--- config.mk ---
export PLATFORM = ihp-sg13g2
export DESIGN_NAME = dmem_arbiter
export DESIGN_NICKNAME = d
export VERILOG_FILES = /design/src/rtl/dmem_arbiter.sv
export SDC_FILE = /design/constraint.sdc
export NUM_CORES = 1
export LEC_CHECK = 0
export ABC_AREA = 1
export ABC_CLOCK_PERIOD_IN_PS = 3800
export BUFFER_PORTS_ARGS = -buffer_cell sg13g2_buf_2
export CAP_MARGIN = 25
export CORE_UTILIZATION = 46
export DETAILED_ROUTE_END_ITERATION = 8
export GPL_TIMING_DRIVEN = 0
export PLACE_DENSITY = 0.84
export SLEW_MARGIN = 0
export SYNTH_ARGS = -nofsm -noshare
export SYNTH_HDL_FRONTEND = slang
export SYNTH_SLANG_ARGS = --single-unit
--- constraint.sdc ---
create_clock -name clk -period 3.8 [get_ports clk]
set_input_delay 0.95 -clock clk [delete_from_list [all_inputs] [get_ports clk]]
set_output_delay 0.95 -clock clk [all_outputs]
set_load 0.02 [all_outputs]
--- src/rtl/dmem_arbiter.sv ---
// Round-robin arbiter sharing one data-memory port between the pipeline and the debug port.
// Define DMEM_ARB_PERF_EN to build the saturating performance counters; otherwise they read 0.
module dmem_arbiter #(
  parameter int unsigned LATENCY = 3
) (
  input  logic        clk,
  input  logic        reset,
  input  logic        p_req,
  input  logic        p_we,
  input  logic [31:0] p_addr,
  input  logic [31:0] p_wdata,
  output logic        p_done,
  output logic [31:0] p_rdata,
  output logic        p_stall,
  input  logic        d_req,
  input  logic        d_we,
  input  logic [31:0] d_addr,
  input  logic [31:0] d_wdata,
  output logic        d_done,
  output logic [31:0] d_rdata,
  output logic        m_re,
  output logic        m_we,
  output logic [5:0]  m_addr,
  output logic [31:0] m_wd,
  input  logic [31:0] m_rd,
  output logic        err,
  output logic        owner,
  output logic        busy,
  output logic [15:0] perf_p,
  output logic [15:0] perf_d,
  output logic [15:0] perf_conflict,
  output logic [15:0] perf_err
);

  typedef enum logic [1:0] {IDLE, ACCESS, DONE, ERR} state_e;

  localparam logic [3:0] LAT4 = 4'(LATENCY);

  state_e      state_q, state_d;
  logic [3:0]  cnt_q, cnt_d;
  logic        last_q, last_d;
  logic        owner_q, owner_d;
  logic        we_q, we_d;
  logic [5:0]  maddr_q, maddr_d;
  logic [31:0] wdata_q, wdata_d;
  logic [31:0] p_rdata_q, p_rdata_d;
  logic [31:0] d_rdata_q, d_rdata_d;

  logic        gnt_dbg;
  logic        sel_we;
  logic [31:0] sel_addr;
  logic [31:0] sel_wdata;
  logic        sel_bad;

  // last_q = 1 means debug was granted last, so the pipeline wins the next conflict
  assign gnt_dbg   = d_req & (~p_req | ~last_q);
  assign sel_we    = gnt_dbg ? d_we    : p_we;
  assign sel_addr  = gnt_dbg ? d_addr  : p_addr;
  assign sel_wdata = gnt_dbg ? d_wdata : p_wdata;
  assign sel_bad   = (sel_addr[1:0] != 2'b00) ||
                     (sel_addr >= 32'h1000_0000) ||
                     (sel_we && (sel_addr >= 32'h0000_1000) && (sel_addr < 32'h0000_2000));

  always_ff @(posedge clk or posedge reset) begin
    if (reset) begin
      state_q   <= IDLE;
      cnt_q     <= 4'd0;
      last_q    <= 1'b1;
      owner_q   <= 1'b0;
      we_q      <= 1'b0;
      maddr_q   <= 6'd0;
      wdata_q   <= 32'd0;
      p_rdata_q <= 32'd0;
      d_rdata_q <= 32'd0;
    end else begin
      state_q   <= state_d;
      cnt_q     <= cnt_d;
      last_q    <= last_d;
      owner_q   <= owner_d;
      we_q      <= we_d;
      maddr_q   <= maddr_d;
      wdata_q   <= wdata_d;
      p_rdata_q <= p_rdata_d;
      d_rdata_q <= d_rdata_d;
    end
  end

  always_comb begin
    state_d   = state_q;
    cnt_d     = cnt_q;
    last_d    = last_q;
    owner_d   = owner_q;
    we_d      = we_q;
    maddr_d   = maddr_q;
    wdata_d   = wdata_q;
    p_rdata_d = p_rdata_q;
    d_rdata_d = d_rdata_q;
    case (state_q)
      IDLE: begin
        if (p_req || d_req) begin
          owner_d = gnt_dbg;
          last_d  = gnt_dbg;
          we_d    = sel_we;
          maddr_d = sel_addr[7:2];
          wdata_d = sel_wdata;
          if (sel_bad) begin
            state_d = ERR;
          end else begin
            state_d = ACCESS;
            cnt_d   = LAT4;
          end
        end
      end
      ACCESS: begin
        cnt_d = cnt_q - 4'd1;
        if (cnt_q == 4'd1) begin
          state_d = DONE;
          if (!we_q) begin
            if (owner_q) d_rdata_d = m_rd;
            else         p_rdata_d = m_rd;
          end
        end
      end
      DONE:    state_d = IDLE;
      ERR:     state_d = IDLE;
      default: state_d = IDLE;
    endcase
  end

  always_comb begin
    m_re   = 1'b0;
    m_we   = 1'b0;
    p_done = 1'b0;
    d_done = 1'b0;
    err    = 1'b0;
    case (state_q)
      ACCESS: begin
        if (cnt_q == LAT4) begin
          m_re = ~we_q;
          m_we = we_q;
        end
      end
      DONE: begin
        p_done = ~owner_q;
        d_done = owner_q;
      end
      ERR: begin
        err    = 1'b1;
        p_done = ~owner_q;
        d_done = owner_q;
      end
      default: ;
    endcase
  end

  assign busy    = (state_q != IDLE);
  assign owner   = owner_q;
  assign m_addr  = maddr_q;
  assign m_wd    = wdata_q;
  assign p_rdata = p_rdata_q;
  assign d_rdata = d_rdata_q;
  assign p_stall = p_req & ~p_done;

`ifdef DMEM_ARB_PERF_EN
  logic [15:0] perf_p_q, perf_d_q, perf_conf_q, perf_err_q;

  always_ff @(posedge clk or posedge reset) begin
    if (reset) begin
      perf_p_q    <= 16'd0;
      perf_d_q    <= 16'd0;
      perf_conf_q <= 16'd0;
      perf_err_q  <= 16'd0;
    end else begin
      if (state_q == DONE && !owner_q && perf_p_q != 16'hFFFF) perf_p_q <= perf_p_q + 16'd1;
      if (state_q == DONE &&  owner_q && perf_d_q != 16'hFFFF) perf_d_q <= perf_d_q + 16'd1;
      if (state_q == IDLE && p_req && d_req && perf_conf_q != 16'hFFFF)
        perf_conf_q <= perf_conf_q + 16'd1;
      if (state_q == ERR && perf_err_q != 16'hFFFF) perf_err_q <= perf_err_q + 16'd1;
    end
  end

  assign perf_p        = perf_p_q;
  assign perf_d        = perf_d_q;
  assign perf_conflict = perf_conf_q;
  assign perf_err      = perf_err_q;
`else
  assign perf_p        = 16'd0;
  assign perf_d        = 16'd0;
  assign perf_conflict = 16'd0;
  assign perf_err      = 16'd0;
`endif

endmodule

Yosys cells after proc, flatten, opt, wreduce, memory -nomap -nowiden
Index checks and enable logic that the tools add are counted.

cells by class
  $lt $le $gt $ge = 3
  multiplexer cells = 17
  bitwise gates (word level) = 8
  $add $sub $neg = 1
  equality and inequality tests = 8
  reduce and logical (&&, ||, !) cells = 15

operators by type and width
  kind                                                                                   number
  32-bit two-way mux                                                                     2
  32-bit by 13-bit greater-or-equal comparator with 1-bit output, second input constant  1
  32-bit by 29-bit greater-or-equal comparator with 1-bit output, second input constant  1
  32-bit by 14-bit less-than comparator with 1-bit output, second input constant         1
  1-bit two-way mux                                                                      8
  4-bit two-way mux                                                                      2
  4-bit case mux with 2 select lines                                                     1
  4-bit AND reduction                                                                    2
  2-bit two-way mux                                                                      3
  2-bit inequality test, second input constant                                           3
  2-bit case mux with 3 select lines                                                     1
  2-bit nonzero test                                                                     3
  1-bit NOT                                                                              5
  2-bit == test, second input constant                                                   2
  4-bit by 1-bit == test with 1-bit output, second input constant                        1
  4-bit by 2-bit == test with 1-bit output, second input constant                        1
  2-bit AND reduction                                                                    2
  4-bit by 1-bit subtractor with 4-bit output, second input constant                     1
  1-bit logical OR                                                                       3
  3-bit AND reduction                                                                    1
  1-bit bitwise AND                                                                      2
  2-bit by 1-bit == test with 1-bit output, second input constant                        1
  1-bit logical AND                                                                      2
  2-bit logical NOT                                                                      1
  2 further kinds                                                                        2

storage, ports and cells
  flip-flop bits (word level) = 111
  bits of input ports = 166

Logic depth before layout (Yosys ltp)
Gate-level depths: netlist (run 1).

  depth in word-level cells = 11
  depth in mapped cells = 10
  gate-level depth less buffers = 10

Worst setup path after synthesis (run 1)
Ideal clock, no wire load.

  kind = input -> output
  start = in p_req
  end = out p_stall
  setup slack = 1725 ps
  path buffers = 0
  data arrival time = 1125 ps
  stages on the path = 1
  cell sequence = nor2b_1

between the ends
  cells in the longest elaborated chain, start to end = 1

RTL lines
  element             RTL line  RTL
  start: declaration  8         input logic p_req,
  1-bit bitwise AND   162       assign p_stall = p_req & ~p_done;
  end: declaration    14        output logic p_stall,

No other way between the ends.

Worst setup path in the final report (run 1)
Ends and elaborated chain as after synthesis.

==> results of run 1 <==
[report_power, final]
part / internal, uW / switching, uW
registers: 2350 / 203
clock network: 630 / 328
logic: 622 / 954
[path summary, 6_finish.rpt]
path                             startpoint           to  slack, ns  depth (start not counted)
worst min-delay path            p_rdata[17]  p_rdata[17]       0.29                          2
worst max register to register     cnt_q[0]  p_rdata[20]       2.20                          8
min in group asynchronous             reset  d_rdata[28]       1.15                          4
max in group asynchronous             reset     m_wd[23]       2.06                          6
worst min register to register  p_rdata[17]  p_rdata[17]       0.29                          2
worst max-delay path                  p_req      p_stall       1.61                          3
[logic make-up after synthesis]
family | count (synthesis) | synth area share, %
and+or+nand+nor | 253 | 20.50
buffers and inverters | 150 | 12.96
DFF | 111 | 56.88
AOI/OAI and AO/OA | 97 | 9.580
other | 1 | 0.07592
[per-stage QoR]
step / setup WS (ns) / cells / hold WS (ns)
CTS: 1.609 / 1006 / 0.2899
finish: 1.610 / 1006 / 0.2864
floorplan: 0.7369 / 675 / 0.2865
global route: 1.570 / 1006 / 0.2988
global placement: -0.009701 / 942 / 0.2756
detailed placement: 1.561 / 988 / 0.2804
[area by class of cell]
cell class	instances	area, um2
clock buffers	17	749.3
tie cells	64	464.5
repair buffers	313	2756
plain buffers	91	907.2
clock inverters	1	5.443
flip-flops and latches	111	5438
multi-input cells	350	2876
fillers	1019	6545
inverters	59	332.0
[synth_stat cells]
master / instances / area (um2)
nand2_2: 1 / 10.89
tielo: 1 / 7.258
o21ai_1: 80 / 725.8
buf_4: 3 / 43.55
inv_4: 2 / 21.77
nor2_1: 29 / 210.5
a21oi_1: 2 / 18.14
buf_1: 68 / 493.5
nand4_1: 1 / 10.89
inv_1: 57 / 310.3
nor2b_1: 4 / 36.29
buf_2: 7 / 63.50
nand2b_1: 3 / 27.22
nand3_1: 36 / 326.6
nand3b_1: 2 / 25.40
a21oi_2: 1 / 14.52
dfrbpq_1: 111 / 5438
nor3_1: 2 / 18.14
buf_8: 13 / 306.6
a21o_1: 3 / 38.10
a22oi_1: 11 / 119.3
nor2_2: 3 / 32.66
nand2_1: 169 / 1227
nor3_2: 1 / 16.33
and2_1: 2 / 18.14
[state kept, by name, indices dropped and copies added, names as in the netlist]
signal,flops
last_q,1
m_wd,32
p_rdata,32
state_q,2
we_q,1
m_addr,6
cnt_q,4
owner,1
d_rdata,32
[worst max-delay path, delay by kind of cell]
family / cells / cell delay, ns
buf+inv: 2 / 0.19
simple gates: 1 / 0.10
[metal layers]
metal   routed length [um]  GRT usage, %  vias up  share of wire (%)
Metal1                   -             -     2698                  -
Metal2               15210         28.36     2314                 57
Metal3               11060         16.17       87                 41
Metal4                 564        0.1964        0                2.1
Metal5                   0             0        -                  0
==> summary.md, run 1 <==
| Metric | Value |
|---|---|
| Largest net degree at the start of global routing | `17` |
| DP HPWL | `22.61 mm` |
| Well Taps | `0` |
| Starting DRT DRC Count | `254` |
| Data arrival, critical path | `1.24 ns` |
| First-pass DRT Iterations | `4` |
| Initial antenna violation count | `0` |
| Cts hold-fix bufs | `0` |
| Most frequent CP cell | `buf_2` |
| Ant. Diodes | `0` |
| Max-cap violations | `0` |
| Initial Util | `47.63%` |
| Commonest non-fill, non-tap cell in the layout | `buf_2` |
| Commonest non-fill, non-tap cells in the layout | `buf_2 (274), nand2_1 (169), buf_1 (114)` |
| Worst Setup Path Type | `primary input to output pin` |
| ANT nets after route | `0` |
| CTS H-tree lvls | `4` |
| Height of the die | `179.2 um` |
| Final Hold Viols | `0` |
| Num ports | `340` |
| Clk slew on worst S/H paths | `0.03 ns` |
| Sequential fraction of the synthesis area | `56.88%` |
| Critical Path Source Type | `primary input` |
| Distinct cells, synth | `25` |
| Achievable Freq | `456.6 MHz` |
| CTS Sinks | `111` |
| Synth Warn # | `1` |
| Crit path max fanout | `4` |
| Fin area | `13530 um2` |
| CTS Root Cell | `buf_8` |
| Crit-path slowest cell | `buf_2` |
| Detailed-route via count | `5099` |
| # DRC | `0` |
| First-pass GRT wire length | `38.80 mm` |
| Max-fanout violation count | `1` |
| Crit-path cells | `buf_2 -> nor2b_1 -> buf_2` |
| Power, Total | `5086 uW` |
| Rows | `37` |
| Worst slew margin | `86.81%` |
| WL/cell | `26.68 um` |
| Static Leak | `0.5045 uW` |
| Violated checks | `max-fanout violations` |
| Nets@finish | `1173` |
| Die Wd | `179.2 um` |
| Setup TNS | `0 ns` |
| Placed cell area | `12770 um2` |
| # resized after CTS | `0` |
| Post-CTS Setup Bufs | `0` |
| Worst-Skew Late Latency | `0.29 ns` |
| Share of cells above drive strength 1 | `31.31%` |
| Status | `finished, violations left` |
| Area Overhead vs Synth | `41.51%` |
| Fin util | `67.40%` |
| CP Capture Type | `output pin` |
| CP max stage delay | `0.11 ns` |
| Final min period | `2.190 ns` |
| Worst-margin pin slew | `0.3308 ns` |
| CTS tree | `done` |
| RSZ-0062 raised after global routing | `no` |
| Total CTS buffers | `17` |
| Post-Route Skew | `0.002942 ns` |
| Drt total wl | `26.84 mm` |
| Global route overflow | `0` |
| Core Area | `20070 um2` |
| Final Setup Violations | `0` |
| HP Class | `flop to flop` |
| Mapped Cells | `612` |
| Final Wtd Congestion | `0.5802` |
| Mean post-synth cell area | `15.62 um2` |
| Register bit total from synthesis | `111` |
| IO buf count | `267` |
| Number of global-route vias before repair | `5288` |
| Synthesized area | `9560 um2` |
| Clock buffer depth | `2` |
| Maximum vdd ir drop | `7643 uV` |
| Final period util | `57.64%` |
| WP data required | `2.85 ns` |
| GRT Util Overall | `10.85%` |
| Count of pins over their slew limit | `0` |
| DIE AREA | `32100 um2` |
| P per Cell Area | `376.0 nW/um2` |
| Vias per cell | `5.069` |
Note: power is estimated with default switching activity, not from simulation.
==> inputs of run 2 (changes only) <==
ABC_CLOCK_PERIOD_IN_PS = 2150   (was 3800)
clock period = 2.15 ns   (was 3.8 ns; I/O delays follow)
==> run 2 against run 1 <==
Effect of this change:
- the flow still finishes with violations (max-fanout violations)
- hold slack better by 0.0024 ns
- sequential share of layout area barely moved
- via count rose by 0.25%
- wire length up 2.2%
- critical path depth increased by 5
- sequential cell count unchanged
- global-route usage is 0.17 points higher
- critical path type is now flop to flop
- largest power group unchanged
==> summary.md, run 2 (same netlist as run 1, synthesis figures left out) <==
| Metric | Value |
|---|---|
| Status | `finished, violations left` |
| Violated checks | `max-fanout violations` |
| Worst Setup Path Type | `flop to flop` |
| WP data required | `2.29 ns` |
| ANT nets after route | `0` |
| Crit-path cells | `nand2_1 -> nor3_2 -> nand3b_1 -> buf_4 -> buf_1 -> buf_8 -> buf_1 -> o21ai_1` |
| Hold_sp | `p_rdata[18]` |
| Well Taps | `0` |
| CP Capture Type | `flop` |
| Most frequent CP cell | `buf_1` |
| Post-Route Skew | `0.006975 ns` |
| Starting DRT DRC Count | `221` |
| Largest net degree at the start of global routing | `17` |
| Final Wtd Congestion | `0.5879` |
| Register area | `5438 um2` |
| CP max stage delay | `0.25 ns` |
| Dpl ws | `0.3238 ns` |
| Clk slew on worst S/H paths | `0.03 ns` |
| WL/cell | `27.28 um` |
| Multi-input logic area | `2876 um2` |
| CTS tree | `done` |
| DP HPWL | `23.18 mm` |
| Num ports | `340` |
| Final period util | `72.04%` |
| Worst-Skew Late Latency | `0.29 ns` |
| Area Overhead vs Synth | `41.45%` |
| Height of the die | `179.2 um` |
| Global route overflow | `0` |
| Achievable Freq | `645.6 MHz` |
| Critical path's top delay family | `buffers and inverters` |
| RSZ-0062 raised after global routing | `no` |
| CTS H-tree lvls | `4` |
| Commonest non-fill, non-tap cell in the layout | `buf_2` |
| Hold slack | `0.2888 ns` |
| HP Class | `flop to flop` |
| DP Cell Count | `987` |
| Setup TNS | `0 ns` |
| Max-cap violations | `0` |
| Final Setup Violations | `0` |
| First-pass GRT wire length | `39.42 mm` |
| GRT Util Overall | `11.03%` |
| Final instance count without filler cells | `1005` |
| Initial Util | `47.63%` |
| Filler Cells Inserted | `985` |
| First-pass DRT Iterations | `5` |
| Share of cells above drive strength 1 | `31.44%` |
| Final Hold Viols | `0` |
| Count of pins over their slew limit | `0` |
| Worst-margin pin slew | `0.3303 ns` |
| Vias per cell | `5.087` |
| Crit-path slowest cell | `dfrbpq_1` |
| # DRC | `0` |
| Static Leak | `0.5151 uW` |
| Max-fanout violation count | `1` |
| Drt total wl | `27.42 mm` |
| Maximum vdd ir drop | `12120 uV` |
| Commonest non-fill, non-tap cells in the layout | `buf_2 (274), nand2_1 (169), buf_1 (113)` |
| Clock buffer depth | `2` |
| Nets@finish | `1172` |
| Cts hold-fix bufs | `0` |
| Ant. Diodes | `0` |
| Final WS setup | `0.6011 ns` |
| Crit path max fanout | `8` |
| Fin area | `13520 um2` |
| P per Cell Area | `665.1 nW/um2` |
| Data arrival, critical path | `1.69 ns` |
| Core Area | `20070 um2` |
| Worst slew margin | `86.83%` |
| Buf+Inv Stages, Crit Path | `4` |
| R2r startpoint | `cnt_q[0]` |
| CTS Root Cell | `buf_8` |
| Final min period | `1.549 ns` |
| DIE AREA | `32100 um2` |
| Initial antenna violation count | `0` |
| Post-CTS Setup Bufs | `0` |
| CP startpoint | `cnt_q[0]` |
| Die Wd | `179.2 um` |
| Detailed-route via count | `5112` |
| IO buf count | `267` |
| Critical Path Source Type | `flop` |
| # resized after CTS | `0` |
| Rows | `37` |
| CTS Sinks | `111` |
| Number of global-route vias before repair | `5331` |
| Total CTS buffers | `17` |
| Placed cell area | `12770 um2` |
-- run 2: cell types whose count changed in the layout (fill, tap and decap cells not counted) --
cell and delta:
inv_1 -1, buf_1 -1, inv_2 +1
-- run 2: final timing paths --
| kind | to | slack [ns] | depth (start not counted) |
|---|---|---|---|
| max reg2reg | p_rdata[0] | 0.60 | 8 |
| max | p_rdata[0] | 0.60 | 8 |
| min | p_rdata[18] | 0.29 | 2 |
| min in group asynchronous | p_rdata[30] | 0.59 | 3 |
| min reg2reg | p_rdata[18] | 0.29 | 2 |
| max in group asynchronous | d_rdata[5] | 0.72 | 6 |
-- run 2: routing by layer --
metal	wire length, um	part of all wire, %	global-route usage [%]
Metal4	874	3.2	0.3086
Metal2	15270	56	28.40
Metal3	11280	41	16.66
Metal5	0	0	0
-- run 2: power breakdown --
part / switching (uW) / internal, uW
Combinational: 1690 / 1100
Clock: 580 / 1110
Sequential: 359 / 4150
Total: 2630 / 6360
-- run 2: layout make-up --
| type | instances | share of cell area, % |
|---|---|---|
| Sequential cell | 111 | 40.21 |
| Timing Repair Buffer | 312 | 20.33 |
| Clock inverter | 1 | 0.04025 |
| Buffer | 91 | 6.709 |
| Inverter | 59 | 2.469 |
| Clock buffer | 17 | 5.541 |
| Tie cell | 64 | 3.435 |
| Multi-Input combinational cell | 350 | 21.27 |
-- run 2: stage by stage --
| step | total power (uW) | utilization [%] |
|---|---|---|
| floorplan | 6015 | - |
| global placement | 7181 | 61.98 |
| detailed placement | 7318 | 63.61 |
| CTS | 9033 | 67.37 |
| global route | 9416 | 67.37 |
| finish | 8995 | 67.37 |
-- run 2: worst register-to-register path: cells and delay by family, from the launching register on --
kind | cells | stage delay (ns)
AOI/OAI and AO/OA | 1 | 0.15
buffers and inverters | 4 | 0.63
DFF | 1 | 0.25
and+or+nand+nor | 3 | 0.36
==> inputs of run 3 (changes only) <==
ABC_CLOCK_PERIOD_IN_PS = 1500   (was 2150)
clock period = 1.5 ns   (was 2.15 ns; I/O delays follow)
==> run 3 against run 2 <==
Effect of this change:
- non-clock buffer count rose by 3
- die area did not move
- global-route usage fell by 0.096 points
- sequential share of layout area fell by 0.12 points
- count of clock-buffer cells in the layout did not move
- clock power rose by 44%
- first-iteration DRC count rose by 8.1%
- register-to-register slack got worse by 0.48 ns
- critical endpoint is now m_re
- the run still ends with max-fanout violations unresolved
- cell count rose by 0.30%
- largest cell class unchanged
- worst setup slack got worse by 0.49 ns
- sequential power rose by 43%
==> summary.md, run 3 (same netlist as run 1, synthesis figures left out) <==
| Metric | Value |
|---|---|
| Status | `finished, violations left` |
| Violated checks | `max-fanout violations` |
| Initial antenna violation count | `0` |
| Final Wtd Congestion | `0.5752` |
| Dpl ws | `-0.1087 ns` |
| Hold path depth | `3` |
| Fin util | `67.57%` |
| RSZ-0062 raised after global routing | `no` |
| ANT nets after route | `0` |
| Height of the die | `179.2 um` |
| Filler Cells Inserted | `1010` |
| CP Capture Type | `output pin` |
| Die Wd | `179.2 um` |
| Critical Path Source Type | `flop` |
| Post-Route Skew | `0.003583 ns` |
| Register area | `5438 um2` |
| Core Area | `20070 um2` |
| WL/cell | `26.80 um` |
| DP HPWL | `22.70 mm` |
| Largest net degree at the start of global routing | `17` |
| Total CTS buffers | `17` |
| Worst-margin pin slew | `0.2529 ns` |
| Max-fanout violation count | `1` |
| Count of pins over their slew limit | `0` |
| Clock buffer depth | `2` |
| CTS Root Cell | `buf_8` |
| Static Leak | `0.5066 uW` |
| Ant. Diodes | `0` |
| Well Taps | `0` |
| First-pass DRT Iterations | `4` |
| Max-cap violations | `0` |
| Commonest non-fill, non-tap cell in the layout | `buf_2` |
| Final Setup Violations | `0` |
| DIE AREA | `32100 um2` |
| Maximum vdd ir drop | `19400 uV` |
| Starting DRT DRC Count | `239` |
| Number of global-route vias before repair | `5325` |
| Placed cell area | `12780 um2` |
| # DRC | `0` |
| P per Cell Area | `950.4 nW/um2` |
| Crit path max fanout | `8` |
| Final period util | `92.63%` |
| Drt total wl | `27.01 mm` |
| IO buf count | `267` |
| Multi-input logic area | `2876 um2` |
| Commonest non-fill, non-tap cells in the layout | `buf_2 (282), nand2_1 (169), dfrbpq_1 (111)` |
| GRT Util Overall | `10.93%` |
| Rows | `37` |
| Worst-Skew Late Latency | `0.29 ns` |
| Data arrival, critical path | `1.01 ns` |
| Share of cells above drive strength 1 | `32.14%` |
| Worst slew margin | `89.91%` |
| Achievable Freq | `719.7 MHz` |
| WP data required | `1.12 ns` |
| Worst R2R Path Depth | `8` |
| Initial Util | `47.63%` |
| Area Overhead vs Synth | `41.87%` |
| Clk slew on worst S/H paths | `0.03 ns` |
| First-pass GRT wire length | `38.80 mm` |
| Detailed-route via count | `5076` |
| CTS tree | `done` |
| Fin area | `13560 um2` |
| Num ports | `340` |
| CTS Sinks | `111` |
| Final Hold Viols | `0` |
| Global route overflow | `0` |
| Final WS setup | `0.1105 ns` |
| HP Class | `primary input to flop` |
| Final min period | `1.389 ns` |
| Vias per cell | `5.036` |
| CTS H-tree lvls | `4` |
| Worst Setup Path Type | `flop to output pin` |
| Nets@finish | `1175` |
==> run 3: cell count changes in the layout (fill, tap and decap cells not counted), sizes merged <==
cell	before	now
buf	420	423
==> run 3: per-stage QoR <==
step / TNS (ns) / hold slack [ns] / cells / total power [uW]
6_report: 0 / 0.2573 / 1008 / 12890
4_1_cts: 0 / 0.2379 / 1006 / 12930
3_5_place_dp: -0.7663 / 0.2791 / 988 / 10470
2_1_floorplan: 0 / 0.2865 / 675 / 8615
3_3_place_gp: 0 / 0.2764 / 942 / 10260
5_1_grt: 0 / 0.2452 / 1008 / 13490
==> run 3: worst max-delay path: stages, from the launching register on <==
cell and delay [ns]:
dfrbpq_1 0.23, inv_4 0.04, nand2_2 0.12, nor2_2 0.10, nor2b_1 0.12, buf_2 0.12
==> run 3: power by group <==
| part | switching (uW) | internal, uW | total, uW |
|---|---|---|---|
| combinational | 2420 | 1590 | 4010 |
| clock | 829 | 1600 | 2430 |
| sequential | 505 | 5950 | 6450 |
==> run 3: path summary, 6_finish.rpt <==
path / start / slack [ns] / end
min in group asynchronous: reset / 0.56 / p_rdata[31]
setup / recovery: state_q[1] / 0.11 / m_re
setup reg to reg: cnt_q[0] / 0.12 / p_rdata[12]
max in group asynchronous: reset / 0.48 / m_addr[3]
hold / removal: p_wdata[23] / 0.26 / m_wd[23]
hold reg to reg: p_rdata[16] / 0.29 / p_rdata[16]
==> run 3: what timing repair did <==
item	CTS	global route
gates resized for setup	2	6
setup endpoints to repair	11	28
pin swaps	0	1
setup buffers	0	2
hold buffers	0	0
==> run 3: layer usage <==
metal / vias to the layer above / routed length [um] / track usage, %
Metal2: 2269 / 15330 / 28.91
Metal3: 115 / 10850 / 16.09
Metal5: - / 0 / 0
Metal4: 0 / 839 / 0.09818
Metal1: 2692 / - / -
==> run 3: final cells by class <==
cell class	instances	share of cell area [%]
Inverter	59	2.488
Multi-Input combinational cell	350	21.20
Sequential cell	111	40.09
Tie cell	64	3.425
Clock inverter	1	0.04013
Buffer	91	6.689
Clock buffer	17	5.525
Timing Repair Buffer	315	20.54
